==> src/rtl/usb_data_buffer.sv <==
// usb_data_buffer
//   Shared endpoint byte FIFO between the AHB-lite register stage and the USB
//   RX/TX packet engines. Either side may push or pop. The head byte is shown
//   ahead on both read ports, so a consumer samples it in the same cycle it
//   strobes its pop.
//
// Ports
//   clk, n_rst            : clock (rising edge), async active-low reset
//   clear                 : synchronous flush, overrides push/pop
//   store_tx_data/tx_data : AHB-side push strobe / byte
//   get_rx_data/rx_data   : AHB-side pop strobe / head byte
//   store_rx_packet_data/rx_packet_data : USB RX push strobe / byte
//   get_tx_packet_data/tx_packet_data   : USB TX pop strobe / head byte
//   buffer_occupancy      : registered entry count, 0..DEPTH
//   overflow, underflow   : registered one-cycle error pulses
module usb_data_buffer #(
    parameter int DEPTH  = 64,
    parameter int ADDR_W = 6
) (
    input  logic       clk,
    input  logic       n_rst,
    input  logic       clear,
    input  logic       store_tx_data,
    input  logic [7:0] tx_data,
    input  logic       get_rx_data,
    output logic [7:0] rx_data,
    input  logic       store_rx_packet_data,
    input  logic [7:0] rx_packet_data,
    input  logic       get_tx_packet_data,
    output logic [7:0] tx_packet_data,
    output logic [6:0] buffer_occupancy,
    output logic       overflow,
    output logic       underflow
);

    // Pointers carry one extra bit so full and empty are distinguishable.
    localparam int PW = ADDR_W + 1;
    localparam logic [PW-1:0] ONE      = PW'(1);
    localparam logic [PW-1:0] FULL_CNT = PW'(DEPTH);

    logic [7:0]    mem [DEPTH];
    logic [PW-1:0] wptr, rptr;
    logic [PW-1:0] fill, fill_nxt;
    logic [PW-1:0] wptr_nxt, rptr_nxt;
    logic          empty, full;
    logic          push, pop, dual_push;
    logic          do_push, do_pop;
    logic          ovf_nxt, unf_nxt;
    logic [7:0]    wbyte, head;

    always_comb begin
        fill      = wptr - rptr;
        empty     = (fill == '0);
        full      = (fill == FULL_CNT);
        push      = store_rx_packet_data | store_tx_data;
        pop       = get_rx_data | get_tx_packet_data;
        dual_push = store_rx_packet_data & store_tx_data;
        // USB RX byte wins a collision; the AHB byte is lost.
        wbyte     = store_rx_packet_data ? rx_packet_data : tx_data;

        // A pop on empty is ignored even if a push lands the same cycle.
        do_pop    = pop & ~empty;
        // When full, a simultaneous pop frees the slot the push needs.
        do_push   = push & (~full | pop);

        ovf_nxt   = dual_push | (push & full & ~pop);
        unf_nxt   = pop & empty;

        wptr_nxt  = do_push ? wptr + ONE : wptr;
        rptr_nxt  = do_pop  ? rptr + ONE : rptr;
        fill_nxt  = wptr_nxt - rptr_nxt;
    end

    always_ff @(posedge clk or negedge n_rst) begin
        if (!n_rst) begin
            wptr             <= '0;
            rptr             <= '0;
            buffer_occupancy <= '0;
            overflow         <= 1'b0;
            underflow        <= 1'b0;
        end else if (clear) begin
            wptr             <= '0;
            rptr             <= '0;
            buffer_occupancy <= '0;
            overflow         <= 1'b0;
            underflow        <= 1'b0;
        end else begin
            wptr             <= wptr_nxt;
            rptr             <= rptr_nxt;
            buffer_occupancy <= 7'(fill_nxt);
            overflow         <= ovf_nxt;
            underflow        <= unf_nxt;
        end
    end

    // Storage is not reset; the pointers alone define valid contents.
    always_ff @(posedge clk) begin
        if (!clear && do_push)
            mem[wptr[ADDR_W-1:0]] <= wbyte;
    end

    always_comb begin
        head           = empty ? 8'd0 : mem[rptr[ADDR_W-1:0]];
        rx_data        = head;
        tx_packet_data = head;
    end

endmodule
==> config.mk <==
export PLATFORM = asap7
export DESIGN_NAME = usb_data_buffer
export DESIGN_NICKNAME = d
export VERILOG_FILES = /design/src/rtl/usb_data_buffer.sv
export SDC_FILE = /design/constraint.sdc
export NUM_CORES = 1
export LEC_CHECK = 0
export BUFFER_PORTS_ARGS = -buffer_cell BUFx2_ASAP7_75t_R
export CAP_MARGIN = 40
export CORE_ASPECT_RATIO = 0.7
export CORE_MARGIN = 1
export CORE_UTILIZATION = 61
export CORNER = TC
export DETAILED_ROUTE_END_ITERATION = 7
export GPL_TIMING_DRIVEN = 1
export PLACE_DENSITY = 0.87
export REMOVE_ABC_BUFFERS = 1
export SLEW_MARGIN = 20
export SYNTH_ARGS = -nofsm -noshare
export SYNTH_HDL_FRONTEND = slang
export SYNTH_SLANG_ARGS = --single-unit
==> constraint.sdc <==
# times in ps, capacitances in fF
create_clock -name clk -period 980 [get_ports clk]
set_input_delay 98 -clock clk [delete_from_list [all_inputs] [get_ports clk]]
set_output_delay 98 -clock clk [all_outputs]
set_load 5 [all_outputs]
==> impl_results.rst, run 1 <==
.. list-table::
   :header-rows: 1

   * - Metric
     - Value
   * - Run status
     - finished, violations left
   * - Failing checks
     - max-slew violations
   * - Die Area
     - roughly 750 um^2
   * - Worst setup path class
     - reg -> out
   * - Vias in the first global route
     - between 20,000 and 25,000
   * - First element of the critical path
     - rptr[1]
   * - Number of standard cells in the layout, taps in and fillers out
     - 3,162
   * - Clock-pin slew of the registers on the worst-case setup and hold paths
     - 24 ps
   * - Final min period
     - 860 ps
   * - Distinct cell type count of the synthesized netlist
     - 45
   * - Later-pin clock latency in the skew report
     - a little over 100 ps
   * - Number of antenna repair diodes
     - 0
   * - Register-to-register path setup slack
     - around 270 ps
   * - Highest-count cells in the layout ignoring fill and taps
     - 552 x NAND2x1, 549 x OA21x2, 512 x DFFHQNx1
   * - Starting Density
     - about 61%
   * - Critical path required time
     - about 880 ps
   * - Net switching fraction of the power
     - between 30 and 40%
   * - Final clock period utilization by the worst path
     - roughly 90%
   * - Most instantiated flip-flop cell in the synthesis netlist
     - DFFHQNx1
   * - Largest fanout on the critical path
     - around 120
   * - Static Leak
     - about 0.41 uW
   * - # fillers
     - 2,933
   * - Signed area change from the synthesized netlist to the final layout
     - 1.99%
   * - Number of synthesized register bits
     - between 500 and 600
   * - Share of total power in sequential cells
     - ~37%
   * - Buffers on Ports
     - 47
   * - Ports
     - 48
   * - Headroom to the max-slew limit
     - -19.0%
   * - Global-route wire length before repair
     - around 13 mm
   * - Grt total ovfl
     - 0
   * - Post-layout net count
     - between 2,000 and 3,000
   * - Routed len/inst
     - roughly 2.6 um
   * - Final-report setup violation count
     - 0
   * - Post-synthesis instance area
     - a little under 400 um^2
   * - Post-Syn Area per Cell
     - approximately 0.13 um^2
   * - Clk sink count
     - about 540
   * - Worst ir drop on vdd
     - around 0.0034 V
   * - Worst hold slack across all endpoints
     - about 7.6 ps
   * - Worst setup EP type
     - output pin
   * - Aggregate negative setup slack
     - 0 ps
   * - Library cell used as clock root buffer
     - BUFx8
   * - Worst clock skew
     - between 10 and 15 ps
   * - Synthesized netlist cell count
     - 3,097
   * - Total power density per cell area
     - slightly above 5000 mW/mm^2
   * - Maximum operating frequency
     - roughly 1200 MHz
   * - CTS tree
     - built
   * - Routed via count
     - around 27,000
   * - RSZ-0062 raised after global routing
     - false
   * - Number of cell instances on the worst register-to-register path
     - 8
   * - Maximum clock path buffer count
     - 3
   * - Most common cell after layout, fill and taps aside
     - NAND2x1
   * - Clock share of power
     - 23.6%
   * - Final hold violations
     - 0
   * - Worst Setup Start Kind
     - flop
   * - Die width
     - 32.2 um
   * - Fraction of layout cells with a size suffix above 1
     - 35.2%
   * - Hold_buf cts
     - 0
   * - Min-delay worst type
     - in -> async
   * - Startpoint of the worst register-to-register path
     - rptr[1]
   * - Number of remaining DRC errors
     - 0
   * - Sequential-to-total area share from yosys stat
     - 40.6%
   * - H-tree lvl count
     - 1
   * - Std-Cell Rows
     - 78
   * - Maximum number of pins on one net before global-route repair
     - around 140
   * - Final weighted congestion in routability-driven placement
     - just under 0.6
   * - Slew @ Worst Pin
     - 381 ps
   * - Count of max-cap constraint violations
     - 0
   * - Area of combinational cells with multiple inputs
     - around 200 um^2
   * - Height of the die
     - between 20 and 25 um
   * - Number of DRC markers after the initial detailed-route iteration
     - 852
   * - Total area of sequential cells
     - between 150 and 200 um^2
   * - Total clock buffers created by CTS
     - 27
   * - Post-CTS repair timing setup buffer count
     - 0
   * - Core ar.
     - around 630 um^2
   * - Fraction of registers with async set/reset
     - ~4.3%
   * - Data arrival time at the worst-slack endpoint
     - ~760 ps
   * - Overall fraction of global-route tracks in use
     - around an eighth
   * - Post-cts sizing count
     - 0
   * - Detailed-placement wirelength estimate
     - roughly 5.2 mm
   * - Combinational share of power
     - 40.0%
   * - WL final
     - roughly 8.4 mm
   * - Internal power
     - around 1300 uW
   * - Number of max-slew violations in the final report
     - between 80 and 90
   * - Number of nets with antenna violations after detailed routing
     - 0
   * - DR vias/cell
     - between 8 and 9
   * - Worst flop-to-flop path endpoint
     - mem[36][0]
   * - Detailed-routing iteration count for the pre-antenna-repair pass
     - 4
   * - Power dissipated by switching net loads
     - roughly 690 uW
   * - Cell count after placement
     - approximately 3,100
   * - Number of warnings printed during yosys synthesis
     - 1
-- synthesized netlist by cell type (2+ instances only) --
cell	instances	area, um^2
BUFx2	257	18.7
OR2x2	10	0.875
AND4x1	7	0.714
DFFASRHQNx1	23	8.72
OA211x2	164	19.1
BUFx3	27	2.36
OAI21x1	12	1.40
AND3x1	21	1.84
XOR2x2	3	0.481
AO32x1	3	0.350
NAND2x1	552	48.3
AND2x2	138	12.1
OR3x1	60	5.25
OA21x2	549	56.0
OA31x2	2	0.437
AO22x1	2	0.262
AOI211x1	6	1.05
XNOR2x2	18	2.89
AOI21x1	51	5.95
AO21x1	391	34.2
NOR2x1	54	4.72
OR4x1	12	1.22
XNOR2x1	4	0.700
OR5x1	3	0.350
BUFx6f	2	0.292
DFFHQNx1	512	149
BUFx4f	3	0.350
AO31x2	2	0.467
AO211x2	2	0.467
MAJx2	2	0.262
INVx1	190	8.31
AO221x1	2	0.292
-- worst max path at each step --
| stage | end | slack [ps] | cells after the start |
|---|---|---|---|
| floorplan | buffer_occupancy[6] | -1862 | 11 |
| global placement | mem[50][6] | 248 | 8 |
| detailed placement | mem[50][5] | 233 | 8 |
| CTS | rx_data[6] | 158 | 9 |
| global route | rx_data[6] | 125 | 9 |
| finish | rx_data[5] | 120 | 8 |
-- cells by family (layout without fill, tap and decap cells) --
logic type      Yosys count  after routing  synth area share, %
compound gates         1190           1190                 30.9
xor+xnor                 26             26                 1.09
fa+ha+maj                 3              3                0.120
buf+inv                 479            326                 7.71
flops                   535            535                 40.6
other cells               1             23               0.0112
simple gates            863            863                 19.6
-- routing by layer --
metal	routed length, um	part of all wire, %	vias to the layer above	GRT usage, %
M2	3060	37	14800	34.3
M7	0	0	-	0
M1	-	-	10000	-
M4	1360	16	129	3.42
M5	115	1.4	0	1.09
M6	0	0	0	0
M3	3840	46	2184	25.2
-- power groups by stage --
stage	Combinational (uW)	Clock, uW	Sequential, uW
final	812	479	741
after global routing	834	494	742
after CTS	799	477	743
after detailed placement	796	0	765
after global placement	774	0	764
after floorplan	590	0	828
-- critical path: stages (launching register included) --
cell	delay, ps
DFFASRHQNx1	150
BUFx10	71
OA211x2	127
OR3x1	33
AO21x1	27
OA211x2	38
AO21x1	28
OA211x2	37
BUFx2	30
-- cell type report --
cell class | instances | share of cell area (%)
Clock buffer | 45 | 2.92
Clock inverter | 5 | 0.202
Inverter | 190 | 2.11
Multi-Input combinational cell | 2082 | 50.7
Sequential cell | 535 | 39.8
Tap cell | 196 | 1.44
Tie cell | 23 | 0.253
Timing Repair Buffer | 86 | 2.57
-- state kept, by name (all words and copies together) (netlist names) --
signal            count
mem                 512
buffer_occupancy      7
rptr                  7
wptr                  7
overflow              1
underflow             1
-- through the flow --
stage / area, um^2 / setup slack, ps / total power (uW) / util (%)
6_report: 397 / 120 / 2030 / 62.6
5_1_grt: 397 / 125 / 2070 / 62.6
4_1_cts: 397 / 158 / 2020 / 62.6
3_5_place_dp: 385 / 233 / 1560 / 60.6
3_3_place_gp: 381 / 248 / 1540 / 60.0
2_1_floorplan: 369 / -1862 / 1420 / -
No activity file was read; power rests on OpenSTA's default activity.
==> inputs of run 2 (changes only) <==
--- a/config.mk
+++ b/config.mk
@@ -7,10 +7,11 @@
 export LEC_CHECK = 0
 export BUFFER_PORTS_ARGS = -buffer_cell BUFx2_ASAP7_75t_R
 export CAP_MARGIN = 40
-export CORE_ASPECT_RATIO = 0.7
+export CORE_ASPECT_RATIO = 2
 export CORE_MARGIN = 1
 export CORE_UTILIZATION = 61
 export CORNER = TC
+export CTS_CLUSTER_DIAMETER = 25
 export DETAILED_ROUTE_END_ITERATION = 7
 export GPL_TIMING_DRIVEN = 1
 export PLACE_DENSITY = 0.87
==> run 2 against run 1 <==
Setup slack better by 22 ps; largest power group unchanged; critical endpoint is now tx_packet_data[4]; critical path type unchanged; power down 1.7%; die area increased by 0.61%; highest routed layer unchanged; the run now ends clean.
==> impl_results.rst, run 2 (synthesis gave the netlist of run 1 again) <==
.. list-table::
   :header-rows: 1

   * - Metric
     - Value
   * - Run status
     - finished clean
   * - H-tree lvl count
     - 1 (unchanged)
   * - Post-detailed-placement cell area
     - 387 um^2 (+0.62%)
   * - Die Area
     - 750 um^2 (+0.61%)
   * - Maximum clock path buffer count
     - 3 (unchanged)
   * - Kind of cell with the highest combined delay on the critical path
     - buffers and inverters
   * - Crit-path most repeated cell
     - OA211x2
   * - Number of DRC markers after the initial detailed-route iteration
     - 662 (-22%)
   * - Clock-pin slew of the registers on the worst-case setup and hold paths
     - 21 ps (-2 ps)
   * - Worst Setup Slack, final
     - 142 ps (+22.2 ps)
   * - CTS tree
     - built
   * - Slowest cell on the critical path
     - BUFx6f
   * - Detailed-routing iteration count for the pre-antenna-repair pass
     - 6 (+2)
   * - Largest fanout on the critical path
     - 97 (-20%)
   * - Hold_buf cts
     - 0 (unchanged)
   * - Critical path required time
     - 882 ps (about the same)
   * - Number of antenna repair diodes
     - 0 (unchanged)
   * - Final-report setup violation count
     - 0 (unchanged)
   * - Library cell used as clock root buffer
     - BUFx8
   * - Most common cell after layout, fill and taps aside
     - NAND2x1
   * - Post-Place Worst Slack
     - 293 ps (+59.8 ps)
   * - RSZ-0062 raised after global routing
     - false
   * - Worst Setup Start Kind
     - flop
   * - Static Leak
     - 0.408 uW (+0.27%)
   * - Worst setup EP type
     - output pin
   * - Final min period
     - 838 ps (-22.2 ps)
   * - Maximum operating frequency
     - 1190 MHz (+2.6%)
   * - Global-route wire length before repair
     - 12.4 mm (-2.6%)
   * - Final hold violations
     - 0 (unchanged)
   * - Post-layout net count
     - 2,974 (+0.17%)
   * - Die width
     - 19.9 um (-38%)
   * - M4 layer wire length in the routed design
     - 1.07 mm (-21%)
   * - Routed length on M2
     - 2.86 mm (-6.7%)
   * - Number of gates on the worst path with buffers counted
     - 11 (+3)
   * - Routed len/inst
     - 2.53 um (-4.5%)
   * - Signed area change from the synthesized netlist to the final layout
     - 2.51%
   * - Overall fraction of global-route tracks in use
     - 12.8% (-0.36 points)
   * - Post-CTS repair timing setup buffer count
     - 0 (unchanged)
   * - Final weighted congestion in routability-driven placement
     - 0.626 (+5.7%)
   * - Number of remaining DRC errors
     - 0 (unchanged)
   * - Worst path cell trace
     - BUFx10, BUFx24, BUFx24, BUFx6f, OA211x2, OR3x1, AO21x1, OA211x2, OR3x1, OA211x2, BUFx2
   * - Core ar.
     - 635 um^2 (about the same)
   * - Post-cts sizing count
     - 0 (unchanged)
   * - Worst hold slack across all endpoints
     - 11.4 ps (+3.83 ps)
   * - Height of the die
     - 37.7 um (+63%)
   * - Detailed-placement wirelength estimate
     - 5.07 mm (-3.2%)
   * - Slew @ Worst Pin
     - 235 ps (-146 ps)
   * - Starting Density
     - 61.3% (about the same)
   * - First element of the critical path
     - rptr[0]
   * - Count of max-cap constraint violations
     - 0 (unchanged)
   * - Total clock buffers created by CTS
     - 25 (-7.4%)
   * - Number of max-slew violations in the final report
     - 0 (-100%)
   * - Grt total ovfl
     - 0 (unchanged)
   * - Highest-count cells in the layout ignoring fill and taps
     - 552 x NAND2x1, 549 x OA21x2, 512 x DFFHQNx1
   * - Fraction of layout cells with a size suffix above 1
     - 35.2% (+0.044 points)
   * - Routed via count
     - 26,700 (-1.5%)
   * - Vias in the first global route
     - 23,300 (-1.7%)
   * - Maximum number of pins on one net before global-route repair
     - 193 (+42%)
   * - Worst clock skew
     - 11.7 ps (-0.312 ps)
   * - Clk sink count
     - 535 (unchanged)
   * - Number of nets with antenna violations after detailed routing
     - 0 (unchanged)
   * - CP peak stage delay
     - 76 ps (-74 ps)
   * - Worst ir drop on vdd
     - 0.00206 V (-39%)
   * - # fillers
     - 2,966 (+1.1%)
   * - Overall power consumption
     - 2000 uW (-1.7%)
   * - Min-delay worst type
     - in -> async
   * - Data arrival time at the worst-slack endpoint
     - 740 ps (-22 ps)
   * - Total power density per cell area
     - 5000 mW/mm^2 (-2.2%)
   * - Worst setup path class
     - reg -> out
   * - Ports
     - 48 (unchanged)
   * - Headroom to the max-slew limit
     - 26.5% (+45 points)
   * - Buffers on Ports
     - 47 (unchanged)
   * - Std-Cell Rows
     - 132 (+69%)
   * - Final std cell area, no fill
     - 399 um^2 (+0.51%)
   * - DR vias/cell
     - 8.25 (-3.7%)
   * - Routed wire length on M3
     - 4.07 mm (+5.9%)
   * - Final clock period utilization by the worst path
     - 85.5% (-2.3 points)
   * - Later-pin clock latency in the skew report
     - 101 ps (-2 ps)
   * - Flip-flop count of the largest register, all copies and words added
     - 512 (unchanged)
   * - WL final
     - 8.17 mm (-2.4%)
   * - Startpoint of the worst register-to-register path
     - rptr[3]
   * - Number of cell instances on the worst register-to-register path
     - 12 (+4)
   * - Number of buffer and inverter stages on the critical path
     - 5 (+3)
-- run 2: cell count changes in the layout (fill, tap and decap cells not counted), sizes merged --
cell	delta
INV	+3
CKINVDC	-1
-- run 2: worst paths after layout --
path / to / slack, ps
worst min-delay path: rptr[5] / 11
max in group asynchronous: rptr[1] / 938
worst max register to register: buffer_occupancy[6] / 337
min in group clk: buffer_occupancy[0] / 43
worst min register to register: mem[59][4] / 53
worst max-delay path: tx_packet_data[4] / 142
-- run 2: layer usage --
layer	track usage, %	part of all wire [%]	vias to the layer above
M6	0	0	0
M5	2.24	2.1	0
M4	2.08	13	139
M3	26.3	50	1988
M7	0	0	-
M2	31.5	35	14500
M1	-	-	10000
-- run 2: where the power goes --
group / total, uW / switching, uW / leakage, uW / internal (uW)
sequential: 735 / 26.4 / 0.114 / 708
clock: 442 / 219 / 0.0166 / 224
combinational: 822 / 438 / 0.277 / 384
-- run 2: final cells by class --
| class | instances | area [um^2] | share of cell area (%) |
|---|---|---|---|
| Clock buffer | 38 | 10.2 | 2.56 |
| Inverter | 190 | 8.38 | 2.10 |
| Timing Repair Buffer | 93 | 11.8 | 2.96 |
| Sequential cell | 535 | 158 | 39.6 |
| Tap cell | 264 | 7.70 | 1.93 |
| Clock inverter | 7 | 0.612 | 0.153 |
| Multi-Input combinational cell | 2082 | 202 | 50.5 |
| Tie cell | 23 | 1.01 | 0.252 |
-- run 2: through the flow --
stage | util [%] | instances | TNS [ps]
after global routing | 62.9 | 3232 | 0
after floorplan | - | 2830 | -973886
after global placement | 60.3 | 3169 | 0
after CTS | 62.6 | 3227 | 0
after detailed placement | 60.9 | 3182 | 0
final | 62.9 | 3232 | 0
==> inputs of run 3 (changes only) <==
--- a/config.mk
+++ b/config.mk
@@ -5,9 +5,9 @@
 export SDC_FILE = /design/constraint.sdc
 export NUM_CORES = 1
 export LEC_CHECK = 0
+export ABC_AREA = 1
 export BUFFER_PORTS_ARGS = -buffer_cell BUFx2_ASAP7_75t_R
 export CAP_MARGIN = 40
-export CORE_ASPECT_RATIO = 2
 export CORE_MARGIN = 1
 export CORE_UTILIZATION = 61
 export CORNER = TC
==> run 3 against run 2 <==
The run now ends with max-slew violations unresolved; sequential cell count unchanged; worst hold slack got worse by 3.3 ps; die area fell by 3.9%; clock power rose by 8.1%; final cell count is 7.1% lower; clock-buffer cell count up 6.
==> impl_results.rst, run 3 <==
.. list-table::
   :header-rows: 1

   * - Metric
     - Value
   * - Number of cell instances on the worst register-to-register path
     - 18 (+6)
   * - Register-to-register path setup slack
     - 304 ps (-33 ps)
   * - Number of antenna repair diodes
     - 0 (unchanged)
   * - Run status
     - finished, violations left
   * - Ports
     - 48 (unchanged)
   * - Fraction of layout cells with a size suffix above 1
     - 18.0% (-17 points)
   * - Flip-flop count of the largest register, all copies and words added
     - 512 (unchanged)
   * - Min-delay worst type
     - in -> async
   * - Worst ir drop on vdd
     - 0.00323 V (+57%)
   * - Dominant cells by area after synthesis
     - DFFHQNx1 40%, AO21x1 24%, NOR2x1 9.0%, OA21x2 5.0%, NAND2x1 4.7%
   * - Worst path cell trace
     - INVx6, BUFx6f, AO21x1, AO21x1, AO21x1, AO21x1, AO21x1, AO21x1, AOI21x1, BUFx2
   * - Share of the core filled with cells
     - 63.3% (+0.37 points)
   * - Final std cell area, no fill
     - 385 um^2 (-3.6%)
   * - Post-cts sizing count
     - 0 (unchanged)
   * - Library cell used as clock root buffer
     - BUFx8
   * - Critical path required time
     - 882 ps (about the same)
   * - Vias in the first global route
     - 22,600 (-2.8%)
   * - Maximum clock path buffer count
     - 3 (unchanged)
   * - Height of the die
     - 26.8 um (-29%)
   * - Count of max-cap constraint violations
     - 0 (unchanged)
   * - Final hold violations
     - 0 (unchanged)
   * - Most common cell after layout, fill and taps aside
     - AO21x1
   * - Signed area change from the synthesized netlist to the final layout
     - 2.29%
   * - Total area of sequential cells
     - 158 um^2 (unchanged)
   * - Sequential-to-total area share from yosys stat
     - 42.0% (+1.4 points)
   * - Aggregate negative setup slack
     - 0 ps (unchanged)
   * - Fraction of registers with async set/reset
     - 4.30% (unchanged)
   * - Synthesized netlist cell count
     - 2,918 (-5.8%)
   * - Post-detailed-placement cell area
     - 369 um^2 (-4.6%)
   * - Core ar.
     - 609 um^2 (-4.1%)
   * - Area fraction of the dominant cell type after synthesis
     - 39.6% (+1.3 points)
   * - Maximum number of pins on one net before global-route repair
     - 251 (+30%)
   * - Static Leak
     - 0.360 uW (-12%)
   * - Post-synthesis instance area
     - 377 um^2 (-3.3%)
   * - Routed len/inst
     - 2.59 um (+2.4%)
   * - Slew @ Worst Pin
     - 428 ps (+193 ps)
   * - Startpoint of the worst register-to-register path
     - rptr[3]
   * - H-tree lvl count
     - 1 (unchanged)
   * - Die width
     - 26.8 um (+35%)
   * - Worst Setup Start Kind
     - flop
   * - Crit-path most repeated cell
     - AO21x1
   * - Number of DRC markers after the initial detailed-route iteration
     - 663 (+0.15%)
   * - Final weighted congestion in routability-driven placement
     - 0.620 (-1.0%)
   * - Routed via count
     - 25,400 (-4.6%)
   * - Highest-count cells in the layout ignoring fill and taps
     - 1,017 x AO21x1, 512 x DFFHQNx1, 388 x NOR2x1
   * - Number of synthesized register bits
     - 535 (unchanged)
   * - Starting Density
     - 61.8% (+0.49 points)
   * - Number of warnings printed during yosys synthesis
     - 1 (unchanged)
   * - List of most frequent post-synthesis cells
     - 1,017 x AO21x1, 512 x DFFHQNx1, 388 x NOR2x1
   * - Detailed-routing iteration count for the pre-antenna-repair pass
     - 4 (-2)
   * - Number of nets with antenna violations after detailed routing
     - 0 (unchanged)
   * - Cell with the most instances after synthesis
     - AO21x1
   * - Number of max-slew violations in the final report
     - 75 (+75)
   * - Final clock period utilization by the worst path
     - 78.3% (-7.2 points)
   * - Number of remaining DRC errors
     - 0 (unchanged)
   * - Final min period
     - 767 ps (-71.0 ps)
   * - WL final
     - 7.78 mm (-4.9%)
   * - Total clock buffers created by CTS
     - 28 (+12%)
   * - # fillers
     - 2,764 (-6.8%)
   * - Total power density per cell area
     - 5860 mW/mm^2 (+17%)
   * - Clock-pin slew of the registers on the worst-case setup and hold paths
     - 18 ps (-3 ps)
   * - Hold_buf cts
     - 0 (unchanged)
   * - Largest fanout on the critical path
     - 125 (+29%)
   * - Grt total ovfl
     - 0 (unchanged)
   * - Most instantiated flip-flop cell in the synthesis netlist
     - DFFHQNx1
   * - Worst setup path class
     - reg -> out
   * - Worst clock skew
     - 14.4 ps (+2.66 ps)
   * - Distinct cell type count of the synthesized netlist
     - 40 (-11%)
   * - Final-report setup violation count
     - 0 (unchanged)
   * - Area of combinational cells with multiple inputs
     - 195 um^2 (-3.2%)
   * - Post-Syn Area per Cell
     - 0.129 um^2 (+2.6%)
   * - Cell type with the largest total area after synthesis
     - DFFHQNx1
   * - RSZ-0062 raised after global routing
     - false
   * - Worst flop-to-flop path endpoint
     - buffer_occupancy[6]
   * - Slowest cell on the critical path
     - DFFASRHQNx1
   * - Worst setup EP type
     - output pin
   * - Clk sink count
     - 535 (unchanged)
   * - Later-pin clock latency in the skew report
     - 105 ps (+4 ps)
   * - Buffers on Ports
     - 47 (unchanged)
   * - Data arrival time at the worst-slack endpoint
     - 669 ps (-71 ps)
   * - Overall fraction of global-route tracks in use
     - 12.5% (-0.26 points)
   * - DR vias/cell
     - 8.47 (+2.6%)
   * - Post-CTS repair timing setup buffer count
     - 0 (unchanged)
   * - Kind of cell with the highest combined delay on the critical path
     - compound AO/OA/AOI/OAI gates
   * - Maximum operating frequency
     - 1300 MHz (+9.3%)
   * - Detailed-placement wirelength estimate
     - 4.66 mm (-8.1%)
   * - Std-Cell Rows
     - 91 (-31%)
   * - Failing checks
     - max-slew violations
   * - Post-layout net count
     - 2,824 (-5.0%)
   * - CP peak stage delay
     - 79 ps (+3 ps)
   * - Number of buffer and inverter stages on the critical path
     - 3 (-2)
   * - Headroom to the max-slew limit
     - -33.9% (-60 points)
   * - Global-route wire length before repair
     - 12.0 mm (-3.2%)
   * - Die Area
     - 721 um^2 (-3.9%)
   * - CTS tree
     - built
## run 3: stage by stage
stage	cells	setup slack [ps]	total power, uW	hold slack (ps)
after floorplan	2690	-935	1670	63.3
after global placement	2935	309	1750	64.6
after detailed placement	2942	328	1770	64.8
after CTS	2994	246	2230	8.54
after global routing	3004	215	2310	7.74
final	3004	213	2260	8.16
## run 3: kinds of logic (layout without fill, tap and decap cells)
family | Yosys count | count (layout) | synth area share, %
buf+inv | 306 | 188 | 6.21
compound gates | 1321 | 1321 | 32.1
fa+ha+maj | 1 | 1 | 0.0542
other cells | 1 | 23 | 0.0116
simple gates | 726 | 726 | 18.4
xor+xnor | 28 | 28 | 1.22
flops | 535 | 535 | 42.0
## run 3: power by group
part | switching, uW | internal (uW) | leakage, uW
registers | 47.5 | 751 | 0.113
logic | 510 | 469 | 0.228
clock network | 227 | 251 | 0.0187
total | 785 | 1470 | 0.360
## run 3: worst max path at each step
stage	from	endpoint	slack, ps	depth (start not counted)
floorplan	rptr[0]	buffer_occupancy[6]	-935	16
global placement	rptr[3]	buffer_occupancy[6]	309	18
detailed placement	rptr[3]	buffer_occupancy[6]	328	18
CTS	rptr[2]	tx_packet_data[0]	246	9
global route	rptr[2]	tx_packet_data[0]	215	9
finish	rptr[0]	tx_packet_data[6]	213	10
## run 3: routing by layer
layer	wire length (um)	vias to the layer above	GRT usage, %
M7	0	-	0
M6	0	0	0
M5	162	2	1.81
M4	1100	128	2.61
M3	3770	1950	25.3
M2	2740	13800	31.1
M1	-	9570	-
## run 3: layout make-up
cell class                      instances  area share [%]
Tie cell                               23           0.261
Timing Repair Buffer                   80            2.74
Clock buffer                           44            3.01
Multi-Input combinational cell       2076            50.7
Clock inverter                          8           0.182
Tap cell                              182            1.38
Sequential cell                       535            41.0
Inverter                               56           0.753
